[src/rtl/return_source_pkg.sv]
// Shared definitions for the return_source block: default word width and output FSM encoding.
package return_source_pkg;

  localparam int WIDTH_DEF = 32;

  typedef enum logic {
    IDLE = 1'b0,
    SEND = 1'b1
  } state_t;

endpackage

[src/rtl/return_source_sync_fifo.sv]
// Synchronous FIFO: storage array, registered pointers and occupancy count with full/empty.
module sync_fifo #(
  parameter int WIDTH = 32,
  parameter int DEPTH = 16,
  localparam int AW = $clog2(DEPTH)
) (
  input  logic             clk,
  input  logic             rstn,
  input  logic             push,
  input  logic [WIDTH-1:0] push_data,
  input  logic             pop,
  output logic [WIDTH-1:0] pop_data,
  output logic             full,
  output logic             empty
);

  localparam logic [AW:0] FULL_CNT = (AW+1)'(DEPTH);

  logic [WIDTH-1:0] mem [DEPTH];
  logic [AW-1:0]    wr_ptr;
  logic [AW-1:0]    rd_ptr;
  logic [AW:0]      count;

  // Storage carries no reset; only pointers and count define validity.
  always_ff @(posedge clk) begin
    if (push) mem[wr_ptr] <= push_data;
  end

  always_ff @(posedge clk or negedge rstn) begin
    if (!rstn) begin
      wr_ptr <= '0;
      rd_ptr <= '0;
      count  <= '0;
    end else begin
      if (push) wr_ptr <= wr_ptr + 1'b1;
      if (pop)  rd_ptr <= rd_ptr + 1'b1;
      case ({push, pop})
        2'b10:   count <= count + 1'b1;
        2'b01:   count <= count - 1'b1;
        default: count <= count;
      endcase
    end
  end

  assign pop_data = mem[rd_ptr];
  assign full     = (count == FULL_CNT);
  assign empty    = (count == '0);

endmodule

[src/rtl/return_source.sv]
// Return-path valid/ready transmitter: FIFO-buffered words driven back toward the source side.
// Optional stall counter enabled by defining RETURN_STALL_CNT_EN.
//
// state | meaning
// IDLE  | output register empty, rsp_valid low
// SEND  | output register holds a word, rsp_valid high until accepted
module return_source
  import return_source_pkg::*;
#(
  parameter int WIDTH = WIDTH_DEF,
  parameter int DEPTH = 16,
  localparam int AW = $clog2(DEPTH)
) (
  input  logic             clk,
  input  logic             rstn,
  input  logic             wr_en,
  input  logic [WIDTH-1:0] wr_data,
  output logic             fifo_full,
  output logic             fifo_empty,
  output logic             overflow,
  output logic             rsp_valid,
  input  logic             rsp_ready,
  output logic [WIDTH-1:0] rsp_data
`ifdef RETURN_STALL_CNT_EN
  ,
  output logic [15:0]      stall_cnt
`endif
);

  state_t           state;
  logic             push;
  logic             load;
  logic [WIDTH-1:0] head;

  assign push      = wr_en && !fifo_full;
  assign load      = !fifo_empty && (!rsp_valid || rsp_ready);
  assign rsp_valid = (state == SEND);

  sync_fifo #(
    .WIDTH (WIDTH),
    .DEPTH (DEPTH)
  ) u_fifo (
    .clk       (clk),
    .rstn      (rstn),
    .push      (push),
    .push_data (wr_data),
    .pop       (load),
    .pop_data  (head),
    .full      (fifo_full),
    .empty     (fifo_empty)
  );

  always_ff @(posedge clk or negedge rstn) begin
    if (!rstn) begin
      state    <= IDLE;
      rsp_data <= '0;
      overflow <= 1'b0;
    end else begin
      overflow <= wr_en && fifo_full;
      case (state)
        IDLE: begin
          if (load) begin
            state    <= SEND;
            rsp_data <= head;
          end
        end
        SEND: begin
          if (rsp_ready) begin
            if (load) rsp_data <= head;
            else      state    <= IDLE;
          end
        end
        default: state <= IDLE;
      endcase
    end
  end

`ifdef RETURN_STALL_CNT_EN
  always_ff @(posedge clk or negedge rstn) begin
    if (!rstn)
      stall_cnt <= '0;
    else if (rsp_valid && !rsp_ready && stall_cnt != 16'hFFFF)
      stall_cnt <= stall_cnt + 16'd1;
  end
`endif

endmodule

[config.mk]
export PLATFORM = asap7
export DESIGN_NAME = return_source
export DESIGN_NICKNAME = d
export VERILOG_FILES = /design/src/rtl/return_source_pkg.sv /design/src/rtl/return_source_sync_fifo.sv /design/src/rtl/return_source.sv
export SDC_FILE = /design/constraint.sdc
export NUM_CORES = 1
export LEC_CHECK = 0
export BUFFER_PORTS_ARGS = -buffer_cell BUFx2_ASAP7_75t_R
export CORE_MARGIN = 2.5
export CORE_UTILIZATION = 45
export CORNER = TC
export DETAILED_ROUTE_END_ITERATION = 8
export PLACE_DENSITY = 0.64
export SKIP_LAST_GASP = 1
export SYNTH_ARGS = -nofsm -noshare
export SYNTH_HDL_FRONTEND = slang
export SYNTH_SLANG_ARGS = --single-unit
[constraint.sdc]
# times in ps, capacitances in fF
create_clock -name clk -period 970 [get_ports clk]
set_clock_uncertainty 15 [all_clocks]
set_input_delay 48.5 -clock clk [delete_from_list [all_inputs] [get_ports clk]]
set_output_delay 48.5 -clock clk [all_outputs]
set_load 2 [all_outputs]
==> results.ini <==
[global_routing]
grt_first_pass_wirelength_mm=11.8
grt_overflow=0
grt_max_degree=195
grt_use_total=0.0808
grt_pass1_vias=21200

[clock_network]
clock_latency_ps=104
cts-htree-levels=1
clock_sinks=559
cts_resized=0
clkSlewWorstSetupHoldPaths_ps=18
clockBufferDepth=3
numCtsBuffers=30
cts_tree=built
ctsRootBufferMaster=BUFx8

[timing]
fmax_ghz=1.96
relSlewSlack=-0.136
tightest_slew_ps=364
grt_setup_unrepaired=false
setup_tns_ps=0
setup_viol_count_final=0
period_share=0.525
finalHoldViolations=0
drv_slew=87
min_period_ps=509

[power_and_ir_drop]
p_leak_nw=288
worst_ir_drop_vdd_uv=3830
cellPowerDensity_nw_per_um2=9560
power.total_mw=3.64

[min_path]
min_from=wr_data[8]
hold_path_class=in -> reg

[layout]
layout.nets=2793
syn2layout_area_growth_pct=3.98
drive_above_1_share=0.196
fillCellCount=3855
antenna_cells=0

[synthesis]
syn_area_sq_um=366
yosysTopAreaCellShare=0.408
synthDistinctLibCells=35
ys_seq_elements=559
yosys-top-cells-area=DFFHQNx1, NOR2x1, AO21x1
synth_top_area_cell=DFFHQNx1
ys_warn_count=1
synth_seq_area_share=0.457
syn_avg_cell_area_sq_um=0.133
syn_inst=2744

[worst_setup_path]
regToRegSetupSlack_ps=461
criticalPathCategory=reg -> reg
cp-startpoint=u_fifo.count[3]
critPathRequiredTime_ps=1045
crit_arrival_ps=584
endpoint_kind=register
worst-path-max-fanout=46
r2r_start=u_fifo.count[3]
start_kind=register

[drt]
first_pass_iters=4
wl_per_cell_microns=2.56
drc=0
drt_iter0_markers=677
viasPerCell=7.75
antenna_left=0
vias=23600
wl_mm=7.78

[job]
cap_viol_max_count=0

[status]
violations=slew limit
status=finished, violations left

[die]
core-area_sq_um=799
die_h_microns=33.5
die_x_microns=33.5
io_pins=72
die_area_sq_um=1120
start_util=0.458
fp-row-count=104

[placed_design]
dpl.hpwl_mm=4.24
port_buffers=71
place.gp.congestion=0.541

[final timing paths]
check / endpoint / cells after the start
setup / recovery: u_fifo.mem[8][7] / 6
hold / removal: u_fifo.mem[0][8] / 6
setup reg to reg: u_fifo.mem[8][7] / 6
hold reg to reg: u_fifo.mem[10][13] / 1
max in group asynchronous: rsp_data[7] / 6
min in group asynchronous: rsp_data[5] / 5
[per-layer routing]
layer | wire length, microns | global-route usage
M6 | 0 | 0
M5 | 157 | 0.0101
M7 | 0 | 0
M3 | 3830 | 0.172
M2 | 3200 | 0.195
M4 | 581 | 0.0122
[power breakdown]
part,total (mW),internal [mW],switching (mW)
clock,0.520,0.279,0.241
sequential,1.65,1.35,0.301
combinational,1.47,0.786,0.683
total,3.64,2.41,1.22
[logic make-up after synthesis]
logic type               count (synthesis)  synth area share
AND/OR/NAND/NOR                        970             0.236
AO/OA/AOI/OAI                          780             0.219
flip-flops                             559             0.457
buffers and inverters                  423            0.0835
XOR/XNOR                                 9           0.00394
adder cells (fa/ha/maj)                  2           0.00112
other                                    1          0.000119
[cells in the mapped netlist]
master	number
FAx1	2
OR2x2	3
AND3x1	6
OA21x2	7
AO21x2	55
BUFx6f	29
AND5x1	6
NOR2x2	1
AND4x1	4
BUFx12f	8
OA211x2	160
NAND2x1	408
BUFx3	60
TIEHIx1	1
OR3x1	1
XOR2x2	1
OAI21x1	21
INVx1	179
BUFx2	136
NOR2x1	496
XNOR2x2	8
AO221x1	32
AO21x1	435
AND5x2	3
AOI21x1	4
AO33x2	64
AND2x2	9
INVx3	1
AO32x1	1
AOI211x1	1
DFFASRHQNx1	47
DFFHQNx1	512
OR4x1	32
BUFx4f	10
AND4x2	1
[flip-flops by register name (all words and copies together), names as in the netlist]
register / count
u_fifo.rd_ptr: 4
rsp_data: 32
u_fifo.mem: 512
u_fifo.count: 5
overflow: 1
rsp_valid: 1
u_fifo.wr_ptr: 4
[layout by cell type, fill, tap and decap left out, drive strengths merged]
master,count
AND2,9
AND3,6
AND4,5
AND5,9
AO21,490
AO221,32
AO32,1
AO33,64
AOI21,4
AOI211,1
BUF,224
CKINVDC,2
DFFASRHQN,47
DFFHQN,512
FA,2
INV,186
NAND2,408
NOR2,497
OA21,7
OA211,160
OAI21,21
OR2,3
OR3,1
OR4,32
TIEHI,47
XNOR2,8
XOR2,1
[timing repair]
item	CTS	global route
endpoints found under the hold margin	563	0
setup buffers	0	0
hold buffers	80	0
[cell type report]
| class | instances | area [sq um] | share of cell area |
|---|---|---|---|
| Multi-Input combinational cell | 1761 | 168 | 0.442 |
| Tap cell | 261 | 7.61 | 0.0200 |
| Timing Repair Buffer | 176 | 13.6 | 0.0357 |
| Sequential cell | 559 | 167 | 0.439 |
| Tie cell | 47 | 2.06 | 0.00540 |
| Clock inverter | 8 | 1.15 | 0.00303 |
| Clock buffer | 48 | 12.7 | 0.0335 |
| Inverter | 180 | 8.02 | 0.0211 |
[stage by stage]
stage	hold WS [ps]	utilization	cell area, sq um	std cells	setup WS [ps]
floorplan	12.3	-	368	2790	572
global placement	36.8	0.452	361	2904	487
detailed placement	37.3	0.452	361	2904	480
CTS	0.365	0.476	381	3040	471
global route	0.199	0.476	381	3040	450
finish	6.18	0.476	381	3040	461
[critical path, stage by stage, from the launching register on]
cell	delay (ps)
DFFASRHQNx1	78
AND4x2	38
AOI21x1	54
AND5x1	120
BUFx3	95
NOR2x1	29
AO21x1	27
No activity file was read; power rests on OpenSTA's default activity.
